### src/rtl/model_pkg.sv
// Shared constants and loader state encoding, so the weight loader and the model
// agree on word and weight-register widths.
package model_pkg;

  localparam int unsigned MODEL_WORD_B    = 32;
  localparam int unsigned MODEL_WEIGHTS_B = 10496;

  typedef logic [1:0] wl_state_t;

  localparam wl_state_t WL_IDLE      = 2'd0;
  localparam wl_state_t WL_WAIT_WORD = 2'd1;
  localparam wl_state_t WL_SHIFT     = 2'd2;
  localparam wl_state_t WL_DONE      = 2'd3;

endpackage

### src/rtl/wl_piso.sv
// Parallel-in serial-out word buffer with per-word and total shifted-bit counters.
// The buffer shifts LSB-first; counters are sized so they never wrap during a load.
module wl_piso
  import model_pkg::*;
#(
  parameter int unsigned WORD_B    = MODEL_WORD_B,
  parameter int unsigned WEIGHTS_B = MODEL_WEIGHTS_B
) (
  input  logic              clk,
  input  logic              rst,
  input  logic              clr,
  input  logic              load,
  input  logic              shift,
  input  logic [WORD_B-1:0] data,
  output logic              lsb_next_c,
  output logic              word_last_c,
  output logic              total_last_c
);

  localparam int unsigned WCNT_W = $clog2(WORD_B + 1);
  localparam int unsigned TCNT_W = $clog2(WEIGHTS_B + 1);

  logic [WORD_B-1:0] buffer_q, buffer_d;
  logic [WCNT_W-1:0] word_cnt_q, word_cnt_d;
  logic [TCNT_W-1:0] total_cnt_q, total_cnt_d;

  // Load restarts the word count; the total count only restarts on clr.
  always_comb begin
    buffer_d    = buffer_q;
    word_cnt_d  = word_cnt_q;
    total_cnt_d = total_cnt_q;
    if (clr) begin
      total_cnt_d = '0;
    end
    if (load) begin
      buffer_d   = data;
      word_cnt_d = '0;
    end else if (shift) begin
      buffer_d    = buffer_q >> 1;
      word_cnt_d  = word_cnt_q + WCNT_W'(1);
      total_cnt_d = total_cnt_q + TCNT_W'(1);
    end
  end

  // The bit that will sit at the buffer LSB next cycle, for a registered k.
  assign lsb_next_c   = buffer_d[0];
  assign word_last_c  = (word_cnt_q == WCNT_W'(WORD_B - 1));
  assign total_last_c = (total_cnt_q == TCNT_W'(WEIGHTS_B - 1));

  always_ff @(posedge clk) begin
    if (rst) begin
      buffer_q    <= '0;
      word_cnt_q  <= '0;
      total_cnt_q <= '0;
    end else begin
      buffer_q    <= buffer_d;
      word_cnt_q  <= word_cnt_d;
      total_cnt_q <= total_cnt_d;
    end
  end

endmodule

### src/rtl/weight_loader.sv
// Streams words from a valid/ready source into the model's serial weight register.
// Optional WEIGHT_LOADER_CHECK_EN adds an XOR trailer word and a crc_err output.
module weight_loader
  import model_pkg::*;
#(
  parameter int unsigned WORD_B    = MODEL_WORD_B,
  parameter int unsigned WEIGHTS_B = MODEL_WEIGHTS_B
) (
  input  logic              clk,
  input  logic              rst,
  input  logic              start,
  input  logic              abort,
  input  logic              s_valid,
  output logic              s_ready,
  input  logic [WORD_B-1:0] s_data,
  output logic              copy,
  output logic              k,
  output logic              busy,
  output logic              done
`ifdef WEIGHT_LOADER_CHECK_EN
  ,
  output logic              crc_err
`endif
);

  wl_state_t state_q, state_d;

  logic s_ready_q, s_ready_d;
  logic copy_q, copy_d;
  logic k_q, k_d;
  logic busy_q, busy_d;
  logic done_q, done_d;

  logic piso_clr, piso_load, piso_shift;
  logic lsb_next_c, word_last_c, total_last_c;
  logic xfer_c;

`ifdef WEIGHT_LOADER_CHECK_EN
  logic              trail_q, trail_d;
  logic [WORD_B-1:0] xor_q, xor_d;
  logic              crc_err_q, crc_err_d;
`endif

  assign xfer_c = s_valid && s_ready_q;

  wl_piso #(
    .WORD_B    (WORD_B),
    .WEIGHTS_B (WEIGHTS_B)
  ) u_piso (
    .clk          (clk),
    .rst          (rst),
    .clr          (piso_clr),
    .load         (piso_load),
    .shift        (piso_shift),
    .data         (s_data),
    .lsb_next_c   (lsb_next_c),
    .word_last_c  (word_last_c),
    .total_last_c (total_last_c)
  );

  // Next state; abort wins over a transfer or the final shift.
  always_comb begin
    state_d    = state_q;
    piso_clr   = 1'b0;
    piso_load  = 1'b0;
    piso_shift = 1'b0;
`ifdef WEIGHT_LOADER_CHECK_EN
    trail_d    = trail_q;
    xor_d      = xor_q;
    crc_err_d  = 1'b0;
`endif
    case (state_q)
      WL_IDLE: begin
        if (start && !abort) begin
          state_d  = WL_WAIT_WORD;
          piso_clr = 1'b1;
`ifdef WEIGHT_LOADER_CHECK_EN
          trail_d  = 1'b0;
          xor_d    = '0;
`endif
        end
      end
      WL_WAIT_WORD: begin
        if (abort) begin
          state_d = WL_IDLE;
        end else if (xfer_c) begin
`ifdef WEIGHT_LOADER_CHECK_EN
          if (trail_q) begin
            state_d   = WL_DONE;
            crc_err_d = (s_data != xor_q);
          end else begin
            state_d   = WL_SHIFT;
            piso_load = 1'b1;
            xor_d     = xor_q ^ s_data;
          end
`else
          state_d   = WL_SHIFT;
          piso_load = 1'b1;
`endif
        end
      end
      WL_SHIFT: begin
        if (abort) begin
          state_d = WL_IDLE;
        end else begin
          piso_shift = 1'b1;
          // Final weight bit ends the load even mid-word; pad bits are dropped.
          if (total_last_c) begin
`ifdef WEIGHT_LOADER_CHECK_EN
            state_d = WL_WAIT_WORD;
            trail_d = 1'b1;
`else
            state_d = WL_DONE;
`endif
          end else if (word_last_c) begin
            state_d = WL_WAIT_WORD;
          end
        end
      end
      WL_DONE: begin
        state_d = WL_IDLE;
      end
      default: begin
        state_d = WL_IDLE;
      end
    endcase

    // Outputs are registered against the upcoming state.
    s_ready_d = (state_d == WL_WAIT_WORD);
    copy_d    = (state_d == WL_SHIFT);
    k_d       = copy_d && lsb_next_c;
    busy_d    = (state_d != WL_IDLE);
    done_d    = (state_d == WL_DONE);
  end

  always_ff @(posedge clk) begin
    if (rst) begin
      state_q   <= WL_IDLE;
      s_ready_q <= 1'b0;
      copy_q    <= 1'b0;
      k_q       <= 1'b0;
      busy_q    <= 1'b0;
      done_q    <= 1'b0;
`ifdef WEIGHT_LOADER_CHECK_EN
      trail_q   <= 1'b0;
      xor_q     <= '0;
      crc_err_q <= 1'b0;
`endif
    end else begin
      state_q   <= state_d;
      s_ready_q <= s_ready_d;
      copy_q    <= copy_d;
      k_q       <= k_d;
      busy_q    <= busy_d;
      done_q    <= done_d;
`ifdef WEIGHT_LOADER_CHECK_EN
      trail_q   <= trail_d;
      xor_q     <= xor_d;
      crc_err_q <= crc_err_d;
`endif
    end
  end

  assign s_ready = s_ready_q;
  assign copy    = copy_q;
  assign k       = k_q;
  assign busy    = busy_q;
  assign done    = done_q;
`ifdef WEIGHT_LOADER_CHECK_EN
  assign crc_err = crc_err_q;
`endif

endmodule

### config.mk
export PLATFORM = ihp-sg13g2
export DESIGN_NAME = weight_loader
export DESIGN_NICKNAME = d
export VERILOG_FILES = /design/src/rtl/model_pkg.sv /design/src/rtl/wl_piso.sv /design/src/rtl/weight_loader.sv
export SDC_FILE = /design/constraint.sdc
export NUM_CORES = 1
export LEC_CHECK = 0
export BUFFER_PORTS_ARGS = -buffer_cell sg13g2_buf_1
export CORE_ASPECT_RATIO = 0.75
export CORE_MARGIN = 20
export CORE_UTILIZATION = 59
export CTS_BUF_LIST = sg13g2_buf_8
export CTS_CLUSTER_SIZE = 4
export DETAILED_ROUTE_END_ITERATION = 12
export GPL_ROUTABILITY_DRIVEN = 1
export PLACE_DENSITY = 0.92
export SKIP_LAST_GASP = 1
export SYNTH_ARGS = -nofsm -noshare
export SYNTH_HDL_FRONTEND = slang
export SYNTH_HIERARCHICAL = 1
export SYNTH_SLANG_ARGS = --single-unit
### constraint.sdc
create_clock -name clk -period 1.42 [get_ports clk]
set_input_delay 0.142 -clock clk [delete_from_list [all_inputs] [get_ports clk]]
set_output_delay 0.142 -clock clk [all_outputs]
set_load 0.03 [all_outputs]
==> results of run 1 <==
[cell usage in the layout (no fill, tap or decap), types with 3 or more instances in the layout]
| cell | synthesis | final |
|---|---|---|
| tiehi | 2 | 59 |
| and3_1 | 3 | 3 |
| or2_1 | 3 | 3 |
| inv_1 | 7 | 12 |
| dfrbpq_1 | 59 | 59 |
| o21ai_1 | 6 | 6 |
| a22oi_1 | 3 | 3 |
| mux2_1 | 5 | 5 |
| buf_8 | 1 | 17 |
| xor2_1 | 3 | 3 |
| nor2b_1 | 3 | 3 |
| nand2b_1 | 36 | 36 |
| xnor2_1 | 5 | 5 |
| nand3b_1 | 4 | 4 |
| nand2_1 | 41 | 41 |
| nand3_1 | 6 | 6 |
| buf_1 | 18 | 77 |
| and2_1 | 3 | 3 |
| buf_2 | 4 | 6 |
| nor4_1 | 7 | 7 |
| nor2_1 | 51 | 51 |
| a21oi_1 | 73 | 73 |
| nor3_1 | 10 | 10 |
| nand4_1 | 5 | 5 |
| or3_1 | 4 | 4 |
[stage by stage]
step	TNS (ns)	power [W]
floorplan	0	0.00233
global placement	0	0.00237
detailed placement	0	0.00237
CTS	0	0.00372
global route	-0.0550	0.00382
finish	0	0.00373
[power by group through the flow]
stage / Clock (W) / Combinational (W) / Sequential [W]
floorplan: 0 / 0.0000470 / 0.00228
global placement: 0 / 0.0000879 / 0.00228
detailed placement: 0 / 0.0000918 / 0.00228
CTS: 0.00136 / 0.0000929 / 0.00226
global route: 0.00145 / 0.000112 / 0.00226
finish: 0.00137 / 0.0000997 / 0.00226
[worst max-delay path: stages (launching register included)]
cell,delay [ns]
dfrbpq_1,0.22
nor3_2,0.22
buf_1,0.12
buf_1,0.07
nand2b_1,0.11
nor4_1,0.27
nand2b_1,0.11
a21oi_1,0.10
[cells by family (layout without fill, tap and decap cells)]
kind of cell | count (synthesis) | after routing | synth area share, %
simple gates | 179 | 179 | 27.1
compound gates | 84 | 84 | 13.7
flops | 59 | 59 | 50.9
buf+inv | 32 | 113 | 4.41
xor+xnor | 8 | 8 | 2.05
mux | 5 | 5 | 1.60
other cells | 2 | 59 | 0.256
[area by class of cell]
type                            count  area share [%]
Multi-Input combinational cell    276            36.4
Sequential cell                    59            41.7
Clock buffer                       17            5.79
Tie cell                           59            6.18
Inverter                            8           0.655
Clock inverter                      5           0.393
Timing Repair Buffer               83            8.86
[what timing repair did]
action                     CTS  global route
setup endpoints to repair    0            21
setup buffers                0             4
gates resized for setup      0             2
[sequential cells by signal (all words and copies together), names as in the netlist]
name                count
busy                    1
k                       1
s_ready                 1
copy                    1
done                    1
state_q                 2
u_piso/word_cnt_q       6
u_piso/buffer_q        32
u_piso/total_cnt_q     14
[worst min-delay path by stage]
stage                     slack (ns)  depth (start not counted)                      to                   start
after detailed placement        0.31                          2    u_piso/word_cnt_q[4]    u_piso/word_cnt_q[4]
after floorplan                 0.20                          1              state_q[0]                     rst
after global placement          0.31                          2  u_piso/total_cnt_q[10]  u_piso/total_cnt_q[10]
after global routing            0.09                          3     u_piso/buffer_q[20]              s_data[20]
after CTS                        0.1                          3     u_piso/buffer_q[20]              s_data[20]
final                           0.11                          3      u_piso/buffer_q[1]               s_data[1]
[layer usage]
metal / vias up / share of wire (%) / wire [µm] / track usage [%]
Metal1: 1505 / - / - / -
Metal4: 4 / 6.8 / 798 / 0.144
Metal2: 1323 / 58 / 6730 / 22.3
Metal3: 177 / 35 / 4110 / 10.5
Metal5: - / 0.27 / 32 / 0
==> flow_metrics.env, run 1 <==
export IMPL_outcome="complete, but fails checks"
export IMPL_failed_checks="fanout limit"
export IMPL_grt_max_degree=17
export IMPL_core_area_um2=8950
export IMPL_dp_cells=481
export IMPL_boundaryPins=42
export IMPL_multi_input_comb_area_um2=2520
export IMPL_dr_pass1_iters=5
export IMPL_crit_type="register to register"
export IMPL_seq_area_frac_synth_pct=50.9
export IMPL_r2r_start="state_q[0]"
export IMPL_syn_inst=369
export IMPL_fin_worst_skew_ns=0.00549
export IMPL_tap_cells=0
export IMPL_ir_drop_mv=7.36
export IMPL_place_hpwl_um=8440
export IMPL_hold_ws_ns=0.107
export IMPL_pwr_share_clk_pct=36.7
export IMPL_p_int_w=0.00317
export IMPL_fin_ws_ns=0.0542
export IMPL_placementRows=21
export IMPL_gp_congestion=0.472
export IMPL_synthesis_area_per_instance_um2=15.4
export IMPL_hold_path_class="input pin to register"
export IMPL_synth_area_top_cells="dfrbpq_1 51%, a21oi_1 12%, nor2_1 6.5%"
export IMPL_cp_arrival_ns=1.45
export IMPL_dr_total_vias=3009
export IMPL_p_seq_share_pct=60.6
export IMPL_critical_path_endpoint_type="register"
export IMPL_drt_vias_per_instance=5.93
export IMPL_required_ns=1.50
export IMPL_fin_crit_sh_pct=96.2
export IMPL_stdcell_count=507
export IMPL_fin_area_um2=6920
export IMPL_maxCapViolations=0
export IMPL_grt_overflow=0
export IMPL_drtIter0Drc=280
export IMPL_cp_max_fo=6
export IMPL_critPathLaunchType="register"
export IMPL_fanout_violations=1
export IMPL_r2r_end="u_piso/total_cnt_q[9]"
export IMPL_insertedDiodeCount=0
export IMPL_yosysMostFrequentCell="a21oi_1"
export IMPL_die_w_um=153
export IMPL_ys_types=32
export IMPL_wl_per_cell_um=23.0
export IMPL_place_ws_ns=0.0654
export IMPL_yosys_warnings=4
export IMPL_r2r_cells=7
export IMPL_cts_made_buffers=17
export IMPL_tightest_slew_ns=0.387
export IMPL_clk_latency_ns=0.22
export IMPL_path_clk_slew_ns=0.03
export IMPL_root_buffer="buf_8"
export IMPL_crit_start="state_q[0]"
export IMPL_utilization_pct=77.3
export IMPL_die_y_um=125
export IMPL_grt_antenna_before_repair=0
export IMPL_crit_end="u_piso/total_cnt_q[9]"
export IMPL_final_seq_area_um2=2890
export IMPL_ys_ff_latch=59
export IMPL_area_delta_synth_final_pct=22.0
export IMPL_die_area_um2=19100
export IMPL_cts_sinks=59
export IMPL_clk_path_buf_depth=2
export IMPL_final_net_count=541
export IMPL_cts_tree="built"
export IMPL_grt_pass1_wl_um=17300
export IMPL_drc=0
export IMPL_synth_area_leader_cell="dfrbpq_1"
export IMPL_switching_share_pct=15.1
export IMPL_cts_max_level=4
export IMPL_fmax_mhz=732
export IMPL_p_per_area_nw_per_um2=539
export IMPL_routed_wl_um=11700
export IMPL_power_frac_comb_pct=2.7
export IMPL_syn_area_um2=5670
export IMPL_p_switching_w=0.000564
export IMPL_grt_pass1_vias=2751
export IMPL_setup_viol=0
export IMPL_fin_crit_ns=1.37
export IMPL_synth_top_area_share_pct=50.9
export IMPL_port_buffers=41
export IMPL_start_util_pct=63.4
export IMPL_hold_buffers=0
export IMPL_placed_area_um2=6460
export IMPL_rrSetupSlack_ns=0.05
export IMPL_hold_viol=0
export IMPL_ys_dominant_reg_cell="dfrbpq_1"
export IMPL_slew_violations=0
export IMPL_p_leak_nw=162
export IMPL_max_slew_margin_pct=84.6
export IMPL_grtUsageTotal_pct=7.86
export IMPL_fill_cells=390
export IMPL_ys_top_cells_by_count="73 x a21oi_1, 59 x dfrbpq_1, 51 x nor2_1, 41 x nand2_1, 36 x nand2b_1"
export IMPL_drive_gt1_share_pct=5.13
export IMPL_drtAntennaViolNets=0
Power figures use the tool's default switching activity.
==> run 2, diff against run 1 <==
--- a/config.mk
+++ b/config.mk
@@ -8,12 +8,12 @@
 export BUFFER_PORTS_ARGS = -buffer_cell sg13g2_buf_1
 export CORE_ASPECT_RATIO = 0.75
 export CORE_MARGIN = 20
-export CORE_UTILIZATION = 59
+export CORE_UTILIZATION = 60
 export CTS_BUF_LIST = sg13g2_buf_8
 export CTS_CLUSTER_SIZE = 4
 export DETAILED_ROUTE_END_ITERATION = 12
 export GPL_ROUTABILITY_DRIVEN = 1
-export PLACE_DENSITY = 0.92
+export PLACE_DENSITY = 0.93
 export SKIP_LAST_GASP = 1
 export SYNTH_ARGS = -nofsm -noshare
 export SYNTH_HDL_FRONTEND = slang
==> constraint.sdc (replaced) <==
create_clock -name clk -period 1.6 [get_ports clk]
set_input_delay 0.16 -clock clk [delete_from_list [all_inputs] [get_ports clk]]
set_output_delay 0.16 -clock clk [all_outputs]
set_load 0.03 [all_outputs]
==> flow_metrics.env, run 2 (same netlist as run 1, synthesis figures left out) <==
export IMPL_drc=0
export IMPL_critical_path_endpoint_type="register"
export IMPL_clk_path_buf_depth=2
export IMPL_drtAntennaViolNets=0
export IMPL_rsz0062_at_grt="false"
export IMPL_place_hpwl_um=7990
export IMPL_fanout_violations=1
export IMPL_grt_antenna_before_repair=0
export IMPL_drive_gt1_share_pct=4.19
export IMPL_top_regs="u_piso/buffer_q: 32 flops, u_piso/total_cnt_q: 14 flops, u_piso/word_cnt_q: 6 flops"
export IMPL_largest_register_ffs=32
export IMPL_dr_total_vias=2923
export IMPL_cts_tree="built"
export IMPL_placementRows=21
export IMPL_ir_drop_mv=4.28
export IMPL_fin_ws_ns=0.0801
export IMPL_grt_pass1_vias=2864
export IMPL_failed_checks="fanout limit"
export IMPL_p_leak_nw=161
export IMPL_clk_latency_ns=0.23
export IMPL_setup_viol=0
export IMPL_grt_pass1_wl_um=17800
export IMPL_max_stage_delay_ns=0.31
export IMPL_p_per_area_nw_per_um2=481
export IMPL_path_cells="inv_2, nor3_2, nand4_1, nor4_1, mux2_1, nand2b_1"
export IMPL_port_buffers=41
export IMPL_cp_arrival_ns=1.62
export IMPL_path_clk_slew_ns=0.03
export IMPL_required_ns=1.70
export IMPL_insertedDiodeCount=0
export IMPL_start_util_pct=63.9
export IMPL_max_slew_margin_pct=86.5
export IMPL_die_area_um2=18900
export IMPL_hold_path_class="input pin to register"
export IMPL_pwr_share_clk_pct=36.6
export IMPL_grt_max_degree=17
export IMPL_grtUsageTotal_pct=8.14
export IMPL_cts_made_buffers=17
export IMPL_slowest_stage="nand4_1"
export IMPL_root_buffer="buf_8"
export IMPL_crit_type="register to register"
export IMPL_hold_viol=0
export IMPL_core_area_um2=8880
export IMPL_p_seq_share_pct=60.8
export IMPL_final_net_count=535
export IMPL_outcome="complete, but fails checks"
export IMPL_tap_cells=0
export IMPL_wl_per_cell_um=21.9
export IMPL_final_common_cell="buf_1"
export IMPL_rrSetupSlack_ns=0.08
export IMPL_p_int_w=0.00281
export IMPL_tightest_slew_ns=0.338
export IMPL_hold_buffers=0
export IMPL_cts_max_level=4
export IMPL_die_y_um=124
export IMPL_cp_max_fo=8
export IMPL_grt_overflow=0
export IMPL_power_frac_comb_pct=2.6
export IMPL_power_w=0.00330
export IMPL_switching_share_pct=14.9
export IMPL_post_cts_setup_buffer_count=0
export IMPL_slew_violations=0
export IMPL_p_switching_w=0.000494
export IMPL_tns_ns=0
export IMPL_fin_crit_ns=1.52
export IMPL_stdcell_count=501
export IMPL_place_ws_ns=0.159
export IMPL_dp_cells=479
export IMPL_dr_pass1_iters=5
export IMPL_area_delta_synth_final_pct=21.1
export IMPL_critPathLaunchType="register"
export IMPL_utilization_pct=77.4
export IMPL_boundaryPins=42
export IMPL_drt_vias_per_instance=5.83
export IMPL_fin_crit_sh_pct=95.0
export IMPL_fmax_mhz=658
export IMPL_cts_sinks=59
export IMPL_gp_congestion=0.511
export IMPL_drtIter0Drc=172
export IMPL_maxCapViolations=0
export IMPL_top_register="u_piso/buffer_q"
export IMPL_cts_resized=0
export IMPL_die_w_um=152
export IMPL_routed_wl_um=11000
export IMPL_layout_common_cells="76 x buf_1, 73 x a21oi_1, 59 x dfrbpq_1, 59 x tiehi, 51 x nor2_1"
export IMPL_fin_worst_skew_ns=0.00607
[run 2: per-layer routing]
| layer | routed length, µm | GRT usage (%) | vias up | share of wire, % |
|---|---|---|---|---|
| Metal1 | - | - | 1487 | - |
| Metal2 | 6010 | 22.5 | 1290 | 55 |
| Metal3 | 4130 | 10.9 | 144 | 38 |
| Metal4 | 799 | 0.704 | 2 | 7.3 |
| Metal5 | 16 | 0 | - | 0.15 |
[run 2: power groups by stage]
stage / sequential, W / combinational, W / clock [W]
2_1_floorplan: 0.00203 / 0.0000417 / 0
3_3_place_gp: 0.00202 / 0.0000780 / 0
3_5_place_dp: 0.00202 / 0.0000797 / 0
4_1_cts: 0.00201 / 0.0000812 / 0.00123
5_1_grt: 0.00201 / 0.0000967 / 0.00128
6_report: 0.00201 / 0.0000857 / 0.00121
[run 2: final cells by class]
| class | instances | area, µm² |
|---|---|---|
| Timing Repair Buffer | 77 | 561 |
| Multi-Input combinational cell | 276 | 2520 |
| Clock buffer | 17 | 401 |
| Sequential cell | 59 | 2890 |
| Fill cell | 380 | 2010 |
| Inverter | 8 | 45.4 |
| Clock inverter | 5 | 27.2 |
| Tie cell | 59 | 428 |
[run 2: final timing paths]
path                               start  cells past startpoint                endpoint
setup reg to reg              state_q[1]                      6  u_piso/total_cnt_q[13]
setup / recovery              state_q[1]                      6  u_piso/total_cnt_q[13]
hold / removal                s_data[17]                      3     u_piso/buffer_q[17]
hold reg to reg   u_piso/total_cnt_q[10]                      2  u_piso/total_cnt_q[10]
[run 2: through the flow]
stage          hold WS (ns)  area, µm²
2_1_floorplan         0.216       6090
3_3_place_gp          0.308       6440
3_5_place_dp          0.311       6440
4_1_cts               0.115       6870
5_1_grt               0.123       6870
6_report              0.125       6870
[run 2: worst max-delay path: cells and delay by family, from the launching register on]
kind	cells	cell delay, ns
buffers and inverters	1	0.05
flip-flops	1	0.21
multiplexers	1	0.22
AND/OR/NAND/NOR	4	0.92
==> run 3, diff against run 2 <==
--- a/config.mk
+++ b/config.mk
@@ -14,6 +14,7 @@
 export DETAILED_ROUTE_END_ITERATION = 12
 export GPL_ROUTABILITY_DRIVEN = 1
 export PLACE_DENSITY = 0.93
+export REMOVE_ABC_BUFFERS = 1
 export SKIP_LAST_GASP = 1
 export SYNTH_ARGS = -nofsm -noshare
 export SYNTH_HDL_FRONTEND = slang
==> flow_metrics.env, run 3 (same netlist as run 1, synthesis figures left out) <==
export IMPL_outcome="complete, but fails checks"
export IMPL_place_hpwl_um=7830
export IMPL_drtAntennaViolNets=0
export IMPL_root_buffer="buf_8"
export IMPL_p_per_area_nw_per_um2=478
export IMPL_hold_path_class="input pin to register"
export IMPL_die_w_um=152
export IMPL_max_stage_delay_ns=0.28
export IMPL_cts_max_level=4
export IMPL_slowest_stage="nor4_1"
export IMPL_top_register="u_piso/buffer_q"
export IMPL_routed_wl_um=10200
export IMPL_wl_per_cell_um=20.3
export IMPL_fin_crit_sh_pct=87.4
export IMPL_grt_max_degree=17
export IMPL_hold_viol=0
export IMPL_metal4_length_um=575
export IMPL_dr_wl_metal3_um=4220
export IMPL_drt_vias_per_instance=5.66
export IMPL_path_cells="inv_2, nor3_2, nand4_1, nor4_1, mux2_1, nand2b_1"
export IMPL_metal2Wirelength_um=5420
export IMPL_fanout_violations=1
export IMPL_drtIter0Drc=168
export IMPL_max_slew_margin_pct=87.7
export IMPL_multi_input_comb_area_um2=2520
export IMPL_power_w=0.00330
export IMPL_grt_pass1_vias=2793
export IMPL_dr_pass1_iters=4
export IMPL_drc=0
export IMPL_cp_max_fo=6
export IMPL_port_buffers=41
export IMPL_r2r_cells=6
export IMPL_cts_made_buffers=17
export IMPL_worstHoldPathCells=3
export IMPL_cts_resized=0
export IMPL_fill_cells=365
export IMPL_failed_checks="fanout limit"
export IMPL_required_ns=1.70
export IMPL_tap_cells=0
export IMPL_fin_worst_skew_ns=0.00383
export IMPL_p_leak_nw=162
export IMPL_grt_overflow=0
export IMPL_clk_path_buf_depth=2
export IMPL_slew_violations=0
export IMPL_largest_register_ffs=32
export IMPL_rsz0062_at_grt="false"
export IMPL_fmax_mhz=716
export IMPL_dr_total_vias=2845
export IMPL_start_util_pct=63.9
export IMPL_cts_tree="built"
export IMPL_setup_viol=0
export IMPL_tightest_slew_ns=0.309
export IMPL_cts_sinks=59
export IMPL_area_delta_synth_final_pct=21.7
export IMPL_grt_pass1_wl_um=16600
export IMPL_drive_gt1_share_pct=4.97
export IMPL_clk_latency_ns=0.22
export IMPL_layout_common_cells="74 x buf_1, 73 x a21oi_1, 59 x dfrbpq_1, 59 x tiehi, 51 x nor2_1"
export IMPL_grt_antenna_before_repair=0
export IMPL_placementRows=21
export IMPL_path_clk_slew_ns=0.03
export IMPL_die_area_um2=18900
export IMPL_boundaryPins=42
export IMPL_final_common_cell="buf_1"
export IMPL_core_area_um2=8880
export IMPL_die_y_um=124
export IMPL_final_seq_area_um2=2890
export IMPL_insertedDiodeCount=0
export IMPL_maxCapViolations=0
export IMPL_top_regs="u_piso/buffer_q: 32 flops, u_piso/total_cnt_q: 14 flops, u_piso/word_cnt_q: 6 flops"
export IMPL_fin_crit_ns=1.40
export IMPL_gp_congestion=0.520
export IMPL_cp_arrival_ns=1.50
export IMPL_hold_ws_ns=0.125
export IMPL_grtUsageTotal_pct=7.67
export IMPL_final_net_count=537
export IMPL_ir_drop_mv=7.36
export IMPL_critical_path_endpoint_type="register"
export IMPL_critPathLaunchType="register"
export IMPL_hold_buffers=0
export IMPL_crit_type="register to register"
export IMPL_post_cts_setup_buffer_count=0
-- run 3: final timing paths --
path                                            from                endpoint  slack [ns]
worst max-delay path                      state_q[1]  u_piso/total_cnt_q[13]        0.20
worst min-delay path                       s_data[7]      u_piso/buffer_q[7]        0.12
worst max register to register            state_q[1]  u_piso/total_cnt_q[13]        0.20
worst min register to register  u_piso/word_cnt_q[5]    u_piso/word_cnt_q[5]        0.33
-- run 3: critical path, delay by kind of cell (launching register included) --
| kind | cells | cell delay (ns) |
|---|---|---|
| flip-flops | 1 | 0.20 |
| multiplexers | 1 | 0.22 |
| AND/OR/NAND/NOR | 4 | 0.81 |
| buffers and inverters | 1 | 0.05 |
-- run 3: area by class of cell --
cell class,instances,area share [%]
clock buffer,17,5.81
inverter,8,0.657
timing repair buffer,79,8.64
tie,59,6.20
clock inverter,5,0.394
sequential,59,41.8
multi-input combinational,276,36.5
-- run 3: metal layers --
layer   global-route usage, %  share of wire (%)  vias up
Metal5                      0              0.068        -
Metal4                  0.194                5.6        4
Metal3                   11.2                 41       99
Metal2                   20.5                 53     1249
Metal1                      -                  -     1493
-- run 3: metrics by stage --
| stage | instance area (µm²) | setup WS [ns] | instances | TNS (ns) | util [%] |
|---|---|---|---|---|---|
| floorplan | 5880 | -0.617 | 402 | -15.02 | - |
| global placement | 6480 | 0.278 | 481 | 0 | 73.0 |
| detailed placement | 6480 | 0.214 | 481 | 0 | 73.0 |
| CTS | 6910 | 0.206 | 503 | 0 | 77.8 |
| global route | 6910 | 0.0822 | 503 | 0 | 77.8 |
| finish | 6910 | 0.202 | 503 | 0 | 77.8 |
-- run 3: power by group --
group / internal [W] / switching [W]
Clock: 0.000780 / 0.000431
Sequential: 0.00200 / 0.00000238
Combinational: 0.0000265 / 0.0000588
